$ cat src/rtl/mmu_hs_pkg.sv
`default_nettype none
// ============================================================================
//  Package  : mmu_hs_pkg
//  Purpose  : Shared types for the MMU drive/free handshake merge point:
//             transaction FSM states and one-hot grant encodings.
//  Revision : 1.0  initial release
// ============================================================================
package mmu_hs_pkg;

  // Transaction phases of the merge point
  typedef enum logic [1:0] {
    IDLE  = 2'd0,
    ISSUE = 2'd1,
    WAIT  = 2'd2,
    DONE  = 2'd3
  } state_t;

  // One-hot grant encodings, bit K = port K
  localparam logic [1:0] GNT_NONE = 2'b00;
  localparam logic [1:0] GNT_P0   = 2'b01;
  localparam logic [1:0] GNT_P1   = 2'b10;

endpackage
`default_nettype wire

$ cat src/rtl/rr_arb2_mmu.sv
`default_nettype none
// ============================================================================
//  Module   : rr_arb2_mmu
//  Purpose  : Combinational 2-input round-robin picker. When both ports
//             request, the port named by i_ptr wins. The pointer itself is
//             owned and updated by the parent.
//  Revision : 1.0  initial release
// ============================================================================
module rr_arb2_mmu
  import mmu_hs_pkg::*;
(
  input  logic [1:0] i_req,
  input  logic       i_ptr,
  output logic [1:0] o_gnt
);

  // Pick the pointer port on contention, otherwise whichever port requests
  always_comb begin
    o_gnt = GNT_NONE;
    if (&i_req) begin
      o_gnt = i_ptr ? GNT_P1 : GNT_P0;
    end else if (i_req[0]) begin
      o_gnt = GNT_P0;
    end else if (i_req[1]) begin
      o_gnt = GNT_P1;
    end
  end

endmodule
`default_nettype wire

$ cat src/rtl/c_merger2_mmu.sv
`default_nettype none
// ============================================================================
//  Module   : c_merger2_mmu
//  Purpose  : 2-to-1 drive/free merge point. Two producers issue drive
//             pulses with payload; one is granted round-robin, forwarded
//             downstream as a single drive, and the downstream free is
//             routed back to the granted producer only.
//  Options  : MERGE_TIMEOUT_EN - builds a watchdog that releases a stuck
//             transaction after TIMEOUT_CYCLES without a downstream free.
//  Revision : 1.0  initial release
// ============================================================================
module c_merger2_mmu
  import mmu_hs_pkg::*;
#(
  parameter int DATA_WIDTH     = 32,
  parameter int TIMEOUT_CYCLES = 256
) (
  input  logic                  clk,
  input  logic                  rstn,
  input  logic                  i_drive0,
  input  logic [DATA_WIDTH-1:0] i_data0,
  output logic                  o_free0,
  input  logic                  i_drive1,
  input  logic [DATA_WIDTH-1:0] i_data1,
  output logic                  o_free1,
  output logic                  o_driveNext,
  output logic [DATA_WIDTH-1:0] o_data,
  output logic [1:0]            o_sel,
  input  logic                  i_freeNext,
  output logic                  o_err,
  output logic                  o_timeout
);

  state_t                r_state;
  state_t                w_state_nxt;
  logic [1:0]            r_pend;
  logic [1:0]            r_sel;
  logic                  r_ptr;
  logic                  r_err;
  logic [DATA_WIDTH-1:0] r_hold0;
  logic [DATA_WIDTH-1:0] r_hold1;
  logic [DATA_WIDTH-1:0] r_data;

  logic [1:0]            w_drv;
  logic [1:0]            w_drv_err;
  logic [1:0]            w_drv_ok;
  logic [1:0]            w_req;
  logic [1:0]            w_gnt;
  logic [1:0]            w_pend_clr;
  logic [DATA_WIDTH-1:0] w_gnt_data;
  logic                  w_free_spur;
  logic                  w_to_hit;

  // A drive is illegal while that port already waits or is being served;
  // the new pulse is dropped so the original request is kept intact.
  assign w_drv       = {i_drive1, i_drive0};
  assign w_drv_err   = w_drv & (r_pend | r_sel);
  assign w_drv_ok    = w_drv & ~w_drv_err;
  assign w_req       = r_pend | w_drv;
  assign w_pend_clr  = (r_state == ISSUE) ? r_sel : GNT_NONE;
  assign w_free_spur = i_freeNext & ((r_state == IDLE) | (r_state == DONE));

  // A same-cycle drive has not reached its hold register yet, so take it live
  assign w_gnt_data = w_gnt[1] ? (r_pend[1] ? r_hold1 : i_data1)
                               : (r_pend[0] ? r_hold0 : i_data0);

  rr_arb2_mmu u_arb (
    .i_req (w_req),
    .i_ptr (r_ptr),
    .o_gnt (w_gnt)
  );

`ifdef MERGE_TIMEOUT_EN
  localparam int CNT_W = $clog2(TIMEOUT_CYCLES + 1);
  logic [CNT_W-1:0] r_cnt;

  // Watchdog: zero while idle so it starts from 0 on entry to ISSUE
  always_ff @(posedge clk or negedge rstn) begin
    if (!rstn) begin
      r_cnt <= '0;
    end else if (r_state == IDLE) begin
      r_cnt <= '0;
    end else if ((r_state == ISSUE) || (r_state == WAIT)) begin
      r_cnt <= r_cnt + CNT_W'(1);
    end
  end

  // A free arriving in the limit cycle still completes normally
  assign w_to_hit = (r_state == WAIT) & ~i_freeNext & (r_cnt == CNT_W'(TIMEOUT_CYCLES));
`else
  // No watchdog: TIMEOUT_CYCLES has no effect, expression is constant 0
  assign w_to_hit = (TIMEOUT_CYCLES < 0);
`endif

  // Transaction state register
  always_ff @(posedge clk or negedge rstn) begin
    if (!rstn) begin
      r_state <= IDLE;
    end else begin
      r_state <= w_state_nxt;
    end
  end

  // Next-state: grant, issue one drive, wait for the free, return it
  always_comb begin
    w_state_nxt = r_state;
    case (r_state)
      IDLE:    if (|w_req) w_state_nxt = ISSUE;
      ISSUE:   w_state_nxt = i_freeNext ? DONE : WAIT;
      WAIT:    if (i_freeNext || w_to_hit) w_state_nxt = DONE;
      DONE:    w_state_nxt = IDLE;
      default: w_state_nxt = IDLE;
    endcase
  end

  // Request capture, grant/payload registers, pointer and sticky error
  always_ff @(posedge clk or negedge rstn) begin
    if (!rstn) begin
      r_pend  <= GNT_NONE;
      r_sel   <= GNT_NONE;
      r_ptr   <= 1'b0;
      r_err   <= 1'b0;
      r_hold0 <= '0;
      r_hold1 <= '0;
      r_data  <= '0;
    end else begin
      r_pend <= (r_pend | w_drv_ok) & ~w_pend_clr;
      if (w_drv_ok[0]) r_hold0 <= i_data0;
      if (w_drv_ok[1]) r_hold1 <= i_data1;
      if ((r_state == IDLE) && (|w_req)) begin
        r_sel  <= w_gnt;
        r_data <= w_gnt_data;
      end else if (r_state == DONE) begin
        r_sel <= GNT_NONE;
        // Priority passes to the port that was not just served
        r_ptr <= r_sel[0];
      end
      r_err <= r_err | (|w_drv_err) | w_free_spur | w_to_hit;
    end
  end

  assign o_driveNext = (r_state == ISSUE);
  assign o_free0     = (r_state == DONE) & r_sel[0];
  assign o_free1     = (r_state == DONE) & r_sel[1];
  assign o_data      = r_data;
  assign o_sel       = r_sel;
  assign o_err       = r_err;
  assign o_timeout   = w_to_hit;

endmodule
`default_nettype wire

$ cat config.mk
export PLATFORM = ihp-sg13g2
export DESIGN_NAME = c_merger2_mmu
export DESIGN_NICKNAME = d
export VERILOG_FILES = /design/src/rtl/mmu_hs_pkg.sv /design/src/rtl/rr_arb2_mmu.sv /design/src/rtl/c_merger2_mmu.sv
export SDC_FILE = /design/constraint.sdc
export NUM_CORES = 1
export LEC_CHECK = 0
export ABC_AREA = 1
export ABC_CLOCK_PERIOD_IN_PS = 1100
export BUFFER_PORTS_ARGS = -buffer_cell sg13g2_buf_4
export CAP_MARGIN = 15
export CORE_MARGIN = 22
export CORE_UTILIZATION = 52
export CTS_BUF_LIST = sg13g2_buf_8
export DETAILED_ROUTE_END_ITERATION = 6
export PLACE_DENSITY = 0.79
export SYNTH_ARGS = -nofsm -noshare
export SYNTH_HDL_FRONTEND = slang
export SYNTH_SLANG_ARGS = --single-unit
$ cat constraint.sdc
create_clock -name clk -period 1.1 [get_ports clk]
set_clock_uncertainty 0.2 [all_clocks]
set_input_delay 0.22 -clock clk [delete_from_list [all_inputs] [get_ports clk]]
set_output_delay 0.22 -clock clk [all_outputs]
set_load 0.02 [all_outputs]
==> Word-level counts from Yosys, hierarchy flattened <==
Index checks and enable logic that the tools add are counted.
{ "word_totals": {"mem_count": 0, "regBits": 104, "romBits": 0, "ram_bits": 0, "latch_bits": 0} }
{ "classes": {"n_lt_le_gt_ge": 0, "bitwise": 15, "n_eq_ne": 5, "n_reduce_logical": 8, "shifts": 0, "div_mod_pow": 0, "add_sub_neg": 0, "n_mux": 14, "multipliers": 0} }
{ "op_table": {"columns": ["op", "n"], "rows": [
  ["two-way mux 32 bit", 3],
  ["two-way mux 2 bit", 9],
  ["one-hot mux 2 bit (4 select lines)", 1],
  ["bitwise AND 2 bit", 3],
  ["OR 2 bit", 3],
  ["AND reduction 2 bit", 3],
  ["equality test 2 bit (second input constant)", 2],
  ["inverter 2 bit", 2],
  ["OR reduction 2 bit", 2],
  ["bitwise AND 1 bit", 3],
  ["OR 1 bit", 3],
  ["equality test 2 x 1 -> 1 bit (second input constant)", 1],
  ["zero test 2 bit", 1],
  ["!= test 2 x 1 -> 1 bit (second input constant)", 1],
  ["!= test 2 bit (second input constant)", 1],
  ["nonzero test 2 bit", 1],
  ["logical AND 1 bit", 1],
  ["two-way mux 1 bit", 1],
  ["inverter 1 bit", 1]
]} }

==> Depth between registers and ports, before layout <==
Gate-level depths: netlist of run 1.
{ "logic_depth": {"ltp_word": 6, "depth_mapped": 10, "mapped_depth_nobuf": 7} }

==> Hierarchy <==
Synthesis of run 1 repeated with hierarchy kept, for this count alone.
{ "unflattened": {"cells_unflattened": 767, "area_unflattened_um2": 10859.2} }
{ "by_module_without_submodules": {"columns": ["module", "area_each_um2", "n_inst", "cells_each"], "rows": [
  ["c_merger2_mmu", 10804.8, 1, 762],
  ["rr_arb2_mmu", 54.4, 1, 5]
]} }

==> Worst setup path before layout of run 1 <==
No wires, ideal clock.
{ "synth_timing": {"path_kind": "flip-flop to flip-flop", "from": "register r_pend[1]", "to": "register r_data[1], in the netlist o_data[1]", "path_buffers": 3, "stages_incl_launch_ff": 10, "slack_ps": 31, "period_less_slack_ps": 1069, "t_arrival_ps": 750, "cell_sequence": "dfrbpq_1 > buf_16 > inv_16 > nand2_2 > nor2b_2 > buf_8 > buf_16 > nand2_2 > nand3_1 > nand2_1"} }
{ "synth_between": {"elab_chain_len": 5} }
{ "synth_lines": {"columns": ["element", "line", "text"], "rows": [
  ["from (decl)", "c_merger2_mmu.sv:36", "logic [1:0] r_pend;"],
  ["from (signal assigned)", "c_merger2_mmu.sv:127", "r_pend <= (r_pend | w_drv_ok) & ~w_pend_clr;"],
  ["OR 2 bit", "c_merger2_mmu.sv:59", "assign w_req = r_pend | w_drv;"],
  ["two-way mux 2 bit", "rr_arb2_mmu.sv:24", "end else if (i_req[1]) begin"],
  ["two-way mux 2 bit", "rr_arb2_mmu.sv:22", "end else if (i_req[0]) begin"],
  ["two-way mux 2 bit", "rr_arb2_mmu.sv:20", "if (&i_req) begin"],
  ["two-way mux 32 bit", "c_merger2_mmu.sv:64", "assign w_gnt_data = w_gnt[1] ? (r_pend[1] ? r_hold1 : i_data1)"],
  ["to (signal assigned)", "c_merger2_mmu.sv:132", "r_data <= w_gnt_data;"],
  ["to (decl)", "c_merger2_mmu.sv:42", "logic [DATA_WIDTH-1:0] r_data;"]
]} }
Several ways; a longest one is shown, not always the timed one.
A chain may end at the register's enable or synchronous reset.

==> Final worst setup path of run 1 <==
{ "layout_timing": {"from": "register r_pend[0]", "to": "register r_data[26], in the netlist o_data[26]"} }
{ "layout_between": {"elab_chain_len": 4} }
{ "layout_lines": {"columns": ["element", "line"], "rows": [
  ["OR 2 bit", "c_merger2_mmu.sv:59"],
  ["two-way mux 2 bit or AND reduction 2 bit (tied branches)", "rr_arb2_mmu.sv:22, rr_arb2_mmu.sv:20"],
  ["two-way mux 2 bit", "rr_arb2_mmu.sv:20"],
  ["two-way mux 32 bit", "c_merger2_mmu.sv:64"]
]} }
Several ways; a longest one is shown, not always the timed one.

==> impl_metrics.yaml, run 1 <==
die:
  fp.dieH_um: 184
  n_tap_cell: 0
  dieArea_mm2: 0.0338
  ios: 108
  start_util_pct: 53.6
  core_mm2: 0.0190
  rows: 36
  die_x_um: 184
pwr:
  p_leak_uw: 0.403
  power_density_mw_per_mm2: 1240
  peakVddDrop_v: 0.0406
  power_uw: 19700
clock_tree:
  cts_tree: "built"
  clock_sinks: 104
  clk_latency_ps: 230
  clock-root-buffer: "buf_8"
  clk_pin_slew_ps: 30
  ctsHtreeMaxLevel: 4
  cts_inserted_buffers: 17
  clockBufferDepth: 2
synth:
  syn_avg_cell_area_um2: 15.1
  muxShareOfSynthArea_pct: 0
  synthesis.nets: 742
  synth_comb_area_leader: "simple AND/OR/NAND/NOR gates"
  post-synth-top-count-cell: "nand2_1"
  ys.flop_type: "dfrbpq_1"
  ys_seq_elements: 104
  synth_xor_area_share_pct: 0.143
  netlist_area_mm2: 0.0102
  synth_top_area_share_pct: 50.1
  synth_compound_area_share_pct: 12.1
  yosys.area_share.simple_pct: 24.4
  synth_cell_types: 22
  yosysTopAreaCell: "dfrbpq_1"
  synth_area_leaders: "dfrbpq_1, nand2_1, o21ai_1, inv_1, nand2_2"
  seq_area_frac_synth_pct: 50.1
  postSynthCellCount: 673
  netlist_top_cells_count: "nand2_1, dfrbpq_1, o21ai_1"
  yosysWarningCount: 1
route:
  drc_errors: 0
  vias: 5859
  routedWlPerCell_um: 29.0
  viasPerCell: 6.00
  wl_um: 28400
  drt_iter0_markers: 429
  firstDrtPassIters: 5
  postRouteAntennaNets: 0
sta:
  setup_slack_ps: -175
  setup_tns_ps: -7780
  relSlewSlack_pct: 91.4
  tightest_slew_ps: 216
  timing.hold.ws_ps: 10.7
  fmaxAchievable_mhz: 784
  fin_crit_sh_pct: 116
  rsz0062_at_grt: "yes"
  hold_viol_final: 0
  finalCriticalPeriod_ps: 1280
  drv_fanout: 1
  slew_violations: 0
  setup_viol: 102
setup_path:
  critPathKind: "flip-flop to flip-flop"
  end_kind: "flip-flop"
  critPathMaxFanout: 7
  worst-path-buf-inv: 4
  worstReg2RegStart: "r_pend[0]"
  path_cells: "buf_8 -> inv_16 -> nand2_2 -> nand2_2 -> nand2_2 -> buf_8 -> buf_16 -> nand2_2 -> nand3_1 -> nand2_1"
  cpLargestDelayFamily: "simple AND/OR/NAND/NOR gates"
  cp_common_cell: "nand2_2"
  regToRegSetupSlack_ps: -180
  r2r_cells: 10
  crit_required_ps: 1010
  r2r-end: "o_data[26]"
  crit_start: "r_pend[0]"
  critPathSlowestCell: "dfrbpq_2"
  cp.arrival_ps: 1190
  cp-start-kind: "flip-flop"
  slowest_delay_ps: 210
min_path:
  min_from: "i_data1[28]"
  whs_path_depth: 3
  min_to: "r_hold1[28]"
  hp-class: "primary input to flip-flop"
outcome:
  outcome: "complete, but fails checks"
  violations: "fanout limit, setup timing"
global_route:
  grt_pass1_wl_um: 40600
  grt_max_degree: 17
  grt_pass1_vias: 5784
  antenna_found_initial: 0
  gr-total-overflow: 0
  grt_usage_pct: 10.6
finish:
  final_nets: 1040
  utilization_pct: 83.7
  fin_cells: 977
  n_antenna_cell: 0
  syn_to_final_growth_pct: 56.3
  drive_gt1_share_pct: 38.0
placed_design:
  place.port_buffers: 106
  dp_hpwl_um: 17100
  placed_cells: 850
  routabilityCongestion: 0.514
job:
  cap_viol_max_count: 0
==> worst max path at each step <==
stage / end / slack, ps / cells past startpoint
3_5_place_dp: o_data[24] / -120 / 10
3_3_place_gp: o_data[31] / -100 / 6
2_1_floorplan: o_data[1] / 30 / 9
4_1_cts: o_free0 / -100 / 4
6_report: o_data[26] / -180 / 10
5_1_grt: o_data[12] / -230 / 8
==> layout make-up <==
class | count | area [um2]
clock inverter | 8 | 43.5
fill | 562 | 3100
timing repair buffer | 323 | 5740
inverter | 74 | 490
sequential | 104 | 5100
clock buffer | 17 | 401
multi-input combinational | 450 | 4130
tie | 1 | 7.26
==> where the power goes <==
group	switching, uW	internal, uW
Sequential	631	7430
Combinational	4570	4940
Clock	981	1150
Total	6180	13500
==> worst register-to-register path, delay by kind of cell (launching register included) <==
family                 cells  stage delay [ps]
AND/OR/NAND/NOR            6              430
buffers and inverters      4              320
flip-flops                 1              210
==> layout by cell type, fill, tap and decap left out <==
cell type,count
a21o_1,2
a21oi_1,16
a21oi_2,15
buf_1,48
buf_16,29
buf_2,19
buf_4,109
buf_8,71
dfrbpq_1,102
dfrbpq_2,2
dlygate4sd3_1,64
inv_1,79
inv_16,3
nand2_1,151
nand2_2,85
nand2b_2,1
nand3_1,37
nor2_1,3
nor2_2,35
nor2b_2,2
o21ai_1,102
tielo,1
xnor2_1,1
==> routing by layer <==
| layer | track usage, % | wire [um] |
|---|---|---|
| Metal2 | 29.8 | 15800 |
| Metal3 | 13.7 | 10100 |
| Metal4 | 1.03 | 2460 |
| Metal5 | 0 | 9 |
==> what timing repair did <==
action                                  4_1_cts  5_1_grt
gates resized for setup                     143       93
hold buffers                                 64        0
endpoints found under the hold margin        65        0
endpoints found under the setup margin      102      105
setup buffers                                31       18
pin swaps                                    31       34
==> stage by stage <==
stage / area, um2 / worst slack [ps]
6_report: 15900 / -175
5_1_grt: 15900 / -233
4_1_cts: 15100 / -98.5
3_5_place_dp: 12400 / -124
3_3_place_gp: 12300 / -104
2_1_floorplan: 10200 / 30.7
==> cell families (layout without fill, tap and decap cells) <==
| family | Yosys count | count (layout) |
|---|---|---|
| xor+xnor | 1 | 1 |
| flops | 104 | 104 |
| simple gates | 314 | 314 |
| compound gates | 135 | 135 |
| buf+inv | 118 | 422 |
| other cells | 1 | 1 |
==> registers in the layout (all words and copies together), names as in the netlist <==
name and flops:
o_data 32, r_hold0 32, r_hold1 32, o_sel 2, r_pend 2, r_state 2, o_err 1, r_ptr 1
Power figures use the tool's default switching activity.
==> run 2: changes to the inputs <==
- ABC_AREA: 1 -> unset
- CORE_MARGIN: 22 -> 24
- CORE_UTILIZATION: 52 -> 51
- RECOVER_POWER: unset -> 50
==> impl_metrics.yaml, run 2 <==
sta:
  drv_fanout: 1
  finalCriticalPeriod_ps: 1250
  timing.hold.ws_ps: 89.0
  hold_viol_final: 0
  tightest_slew_ps: 227
  fmaxAchievable_mhz: 799
  fin_crit_sh_pct: 114
  rsz0062_at_grt: "yes"
  setup_viol: 94
  relSlewSlack_pct: 90.9
  slew_violations: 0
  setup_slack_ps: -151
global_route:
  grt_pass1_vias: 4659
  grt_max_degree: 17
  grt_usage_pct: 8.59
  gr-total-overflow: 0
  grt_pass1_wl_um: 32800
  antenna_found_initial: 0
setup_path:
  cpLargestDelayFamily: "buffers and inverters"
  critPathMaxFanout: 8
  end_kind: "flip-flop"
  critPathKind: "flip-flop to flip-flop"
  cp-start-kind: "flip-flop"
  critPathSlowestCell: "dfrbpq_2"
  slowest_delay_ps: 210
  worst-path-buf-inv: 2
  cp_common_cell: "o21ai_1"
  cp.arrival_ps: 1150
  crit_required_ps: 1000
  path_cells: "nor2_2 -> o21ai_1 -> buf_4 -> buf_16 -> mux2_1 -> o21ai_1"
finish:
  fillers: 701
  syn_to_final_growth_pct: 46.7
  fin_cells: 757
  final_cell_mix: "buf_4, dfrbpq_1, mux2_1"
  multi_input_area_mm2: 0.00374
  drive_gt1_share_pct: 26.0
  utilization_pct: 76.8
  n_antenna_cell: 0
  regArea_mm2: 0.00511
  final_common_cell: "buf_4"
  final_nets: 813
route:
  firstDrtPassIters: 4
  viasPerCell: 5.79
  wl_um: 21700
  postRouteAntennaNets: 0
  drt_iter0_markers: 240
  routedWlPerCell_um: 28.7
  vias: 4384
  drc_errors: 0
die:
  fp.dieH_um: 184
  rows: 35
  ios: 108
  start_util_pct: 52.4
  core_mm2: 0.0180
  dieArea_mm2: 0.0338
  n_tap_cell: 0
  die_x_um: 184
pwr:
  p_leak_uw: 0.409
  peakVddDrop_v: 0.0110
  power_density_mw_per_mm2: 1310
synth:
  synth_area_leaders: "dfrbpq_1, mux2_1, o21ai_1, a21oi_1, nand2b_1"
  synth_cell_types: 27
  postSynthCellCount: 464
  synth_top_area_share_pct: 54.1
  post-synth-top-count-cell: "dfrbpq_1"
  yosysTopAreaCell: "dfrbpq_1"
  synthesis.nets: 533
  netlist_top_cells_count: "dfrbpq_1, mux2_1, o21ai_1"
  seq_area_frac_synth_pct: 54.1
  ys_seq_elements: 104
  syn_avg_cell_area_um2: 20.3
  yosysWarningCount: 1
  ys.flop_type: "dfrbpq_1"
  netlist_area_mm2: 0.00941
placed_design:
  routabilityCongestion: 0.529
  placed_cells: 629
  place.port_buffers: 106
  dp_hpwl_um: 15500
outcome:
  violations: "fanout limit, setup timing"
  outcome: "complete, but fails checks"
clock_tree:
  clock-root-buffer: "buf_8"
  clock_sinks: 104
  clockBufferDepth: 2
  cts_tree: "built"
  clk_pin_slew_ps: 30
  cts_inserted_buffers: 17
  ctsHtreeMaxLevel: 4
  clk_latency_ps: 230
min_path:
  hp-class: "flip-flop to flip-flop"
job:
  cap_viol_max_count: 0
## run 2: cell count changes in the layout (fill, tap and decap cells not counted), moves of 22 or more
cell | previous run | this run
nand2_1 | 151 | 33
nand3_1 | 37 | 1
o21ai_1 | 102 | 68
inv_1 | 79 | 18
nor2b_1 | 0 | 32
nor2_2 | 35 | 2
buf_1 | 48 | 70
nand2b_1 | 0 | 33
mux2_1 | 0 | 96
nand2_2 | 85 | 2
## run 2: worst register-to-register path, delay by kind of cell (launching register included)
family | cells | stage delay, ps
mux | 1 | 150
flops | 1 | 210
compound gates | 2 | 240
simple gates | 1 | 40
buf+inv | 2 | 270
## run 2: cell families (layout without fill, tap and decap cells)
group / count (synthesis) / count (layout) / synth area share, %
other cells: 1 / 1 / 0.0771
flops: 104 / 104 / 54.1
compound gates: 106 / 106 / 10.3
mux: 96 / 96 / 18.5
xor+xnor: 1 / 1 / 0.154
buf+inv: 42 / 335 / 6.21
simple gates: 114 / 114 / 10.6
## run 2: worst paths after layout
| check | slack, ps | end | from | cells past startpoint |
|---|---|---|---|---|
| worst max-delay path | -150 | o_data[10] | r_pend[0] | 6 |
| worst min-delay path | 90 | o_data[5] | o_data[5] | 2 |
| worst max register to register | -150 | o_data[10] | r_pend[0] | 6 |
| worst min register to register | 90 | o_data[5] | o_data[5] | 2 |
| max in group asynchronous | 130 | r_hold0[16] | rstn | 3 |
| min in group asynchronous | 270 | r_hold0[5] | rstn | 2 |
## run 2: final cells by class
| class | instances | area share, % |
|---|---|---|
| Clock buffer | 17 | 2.90 |
| Clock inverter | 15 | 0.591 |
| Inverter | 4 | 0.171 |
| Multi-Input combinational cell | 317 | 27.1 |
| Sequential cell | 104 | 37.0 |
| Tie cell | 1 | 0.0526 |
| Timing Repair Buffer | 299 | 32.2 |
## run 2: per-stage QoR
step / instance area (um2) / total power [uW] / TNS, ps / worst slack [ps]
final: 13800 / 18000 / -8300 / -151
after global routing: 13800 / 19000 / -12980 / -223
after CTS: 13600 / 17600 / -7360 / -164
after detailed placement: 11600 / 14700 / -15160 / -244
after global placement: 11600 / 14500 / -13800 / -206
after floorplan: 9500 / 12600 / -3890 / -68.7
## run 2: where the power goes
group | switching, uW | total, uW | internal (uW)
Sequential | 704 | 8370 | 7660
Combinational | 3080 | 7550 | 4470
Clock | 963 | 2130 | 1170
## run 2: what timing repair did
| action | 4_1_cts | 5_1_grt |
|---|---|---|
| pin swaps | 10 | 16 |
| hold buffers | 65 | 0 |
| setup buffers | 18 | 15 |
| resized for setup | 38 | 24 |
| gates cloned | 0 | 0 |
| hold endpoints to repair | 66 | 0 |
| endpoints found under the setup margin | 102 | 103 |
## run 2: metal layers
| metal | wire length (um) | global-route usage [%] |
|---|---|---|
| Metal3 | 8680 | 12.4 |
| Metal4 | 525 | 0.293 |
| Metal5 | 0 | 0 |
| Metal2 | 12500 | 23.0 |
==> run 3: changes to the inputs <==
- CORE_UTILIZATION: 51 -> 25
- PLACE_DENSITY: 0.79 -> unset
==> impl_metrics.yaml, run 3 (synthesis gave the netlist of run 2 again) <==
setup_path:
  regToRegSetupSlack_ps: -220
  critPathCapture: "o_data[25]"
  worstReg2RegStart: "r_pend[0]"
  cp-start-kind: "flip-flop"
  crit_required_ps: 1010
  end_kind: "flip-flop"
  crit_start: "r_pend[0]"
  critPathKind: "flip-flop to flip-flop"
  r2r_cells: 7
  critPathMaxFanout: 4
  cp.arrival_ps: 1220
  r2r-end: "o_data[25]"
pwr:
  p_int_uw: 13500
  seqPwrFrac_pct: 46.1
  switching_share_pct: 25.1
  power_switching_uw: 4520
  combPwrFrac_pct: 42.1
  p_leak_uw: 1.56
  power_uw: 18000
  power_density_mw_per_mm2: 1290
  peakVddDrop_v: 0.00836
  p_clk_share_pct: 11.8
global_route:
  grt_max_degree: 17
  gr-total-overflow: 0
  grt_pass1_vias: 4455
  grt_pass1_wl_um: 31800
  antenna_found_initial: 0
  grt_usage_pct: 4.91
finish:
  final_common_cell: "buf_4"
  drive_gt1_share_pct: 27.2
  multi_input_area_mm2: 0.00374
  final_cell_mix: "buf_4, dfrbpq_1, mux2_1"
  syn_to_final_growth_pct: 47.7
  regArea_mm2: 0.00511
  n_antenna_cell: 0
  final_nets: 810
  utilization_pct: 37.9
  fillers: 2221
die:
  ios: 108
  start_util_pct: 25.7
  die_x_um: 242
  dieArea_mm2: 0.0586
  core_mm2: 0.0367
  rows: 50
  n_tap_cell: 0
  fp.dieH_um: 242
sta:
  rsz0062_at_grt: "yes"
  relSlewSlack_pct: 90.3
  tightest_slew_ps: 243
  setup_tns_ps: -13010
  fin_crit_sh_pct: 120
  hold_viol_final: 0
  setup_slack_ps: -216
  slew_violations: 0
  setup_viol: 101
  finalCriticalPeriod_ps: 1320
  drv_fanout: 1
  fmaxAchievable_mhz: 760
placed_design:
  dp_hpwl_um: 16700
  routabilityCongestion: 0.522
  place.port_buffers: 106
clock_tree:
  clock-root-buffer: "buf_8"
  cts_inserted_buffers: 17
  clk_latency_ps: 240
  ctsHtreeMaxLevel: 4
  clock_sinks: 104
  cts_tree: "built"
  clockBufferDepth: 2
  clk_pin_slew_ps: 30
route:
  viasPerCell: 5.42
  wl_um: 21300
  vias: 4047
  routedWlPerCell_um: 28.4
  drc_errors: 0
  firstDrtPassIters: 4
  postRouteAntennaNets: 0
  drt_iter0_markers: 136
min_path:
  hp-class: "primary input to flip-flop"
job:
  cap_viol_max_count: 0
outcome:
  violations: "fanout limit, setup timing"
  outcome: "complete, but fails checks"
==> run 3: what timing repair did <==
item / 4_1_cts / 5_1_grt
gates resized for setup: 48 / 23
setup endpoints to repair: 104 / 105
gates cloned: 0 / 0
pin swaps: 9 / 10
setup buffers: 20 / 8
endpoints found under the hold margin: 66 / 0
hold buffers: 65 / 0
==> run 3: final cells by class <==
type,count,share of cell area (%)
multi-input combinational,317,26.9
sequential,104,36.7
inverter,4,0.157
tie,1,0.0522
timing repair buffer,296,33.0
clock buffer,17,2.88
clock inverter,8,0.313
==> run 3: stage by stage <==
step	instance area, um2	instances	setup WS, ps	hold WS (ps)
6_report	13900	747	-216	41.6
3_5_place_dp	11700	630	-529	78.5
3_3_place_gp	11600	629	-239	75.5
2_1_floorplan	9500	464	-68.7	93.1
4_1_cts	13700	740	-198	25.5
5_1_grt	13900	747	-295	24.0
==> run 3: per-layer routing <==
layer	up-vias	GRT usage (%)	wire length, um
Metal1	2239	-	-
Metal2	1776	11.8	11700
Metal3	32	8.21	9400
Metal4	0	0	194
Metal5	-	0	0
==> run 3: worst min path at each step <==
stage	from	to	cells after the start
floorplan	r_ptr	r_ptr	1
global placement	o_data[25]	o_data[25]	2
detailed placement	o_data[9]	o_data[9]	2
CTS	i_drive1	o_err	3
global route	i_drive1	o_err	3
finish	i_drive1	o_err	3
==> run 3: power groups by stage <==
stage / clock, uW / sequential (uW) / combinational, uW
detailed placement: 0 / 8330 / 6450
finish: 2120 / 8280 / 7580
global placement: 0 / 8300 / 6340
floorplan: 0 / 8410 / 4170
global route: 2310 / 8430 / 8250
CTS: 2180 / 8300 / 7270
==> run 3: critical path, stage by stage, from the launching register on <==
cell      delay (ps)
dfrbpq_2         210
buf_2             90
nor2_2            40
o21ai_1          140
buf_4            170
buf_2            110
mux2_1           160
o21ai_1           80
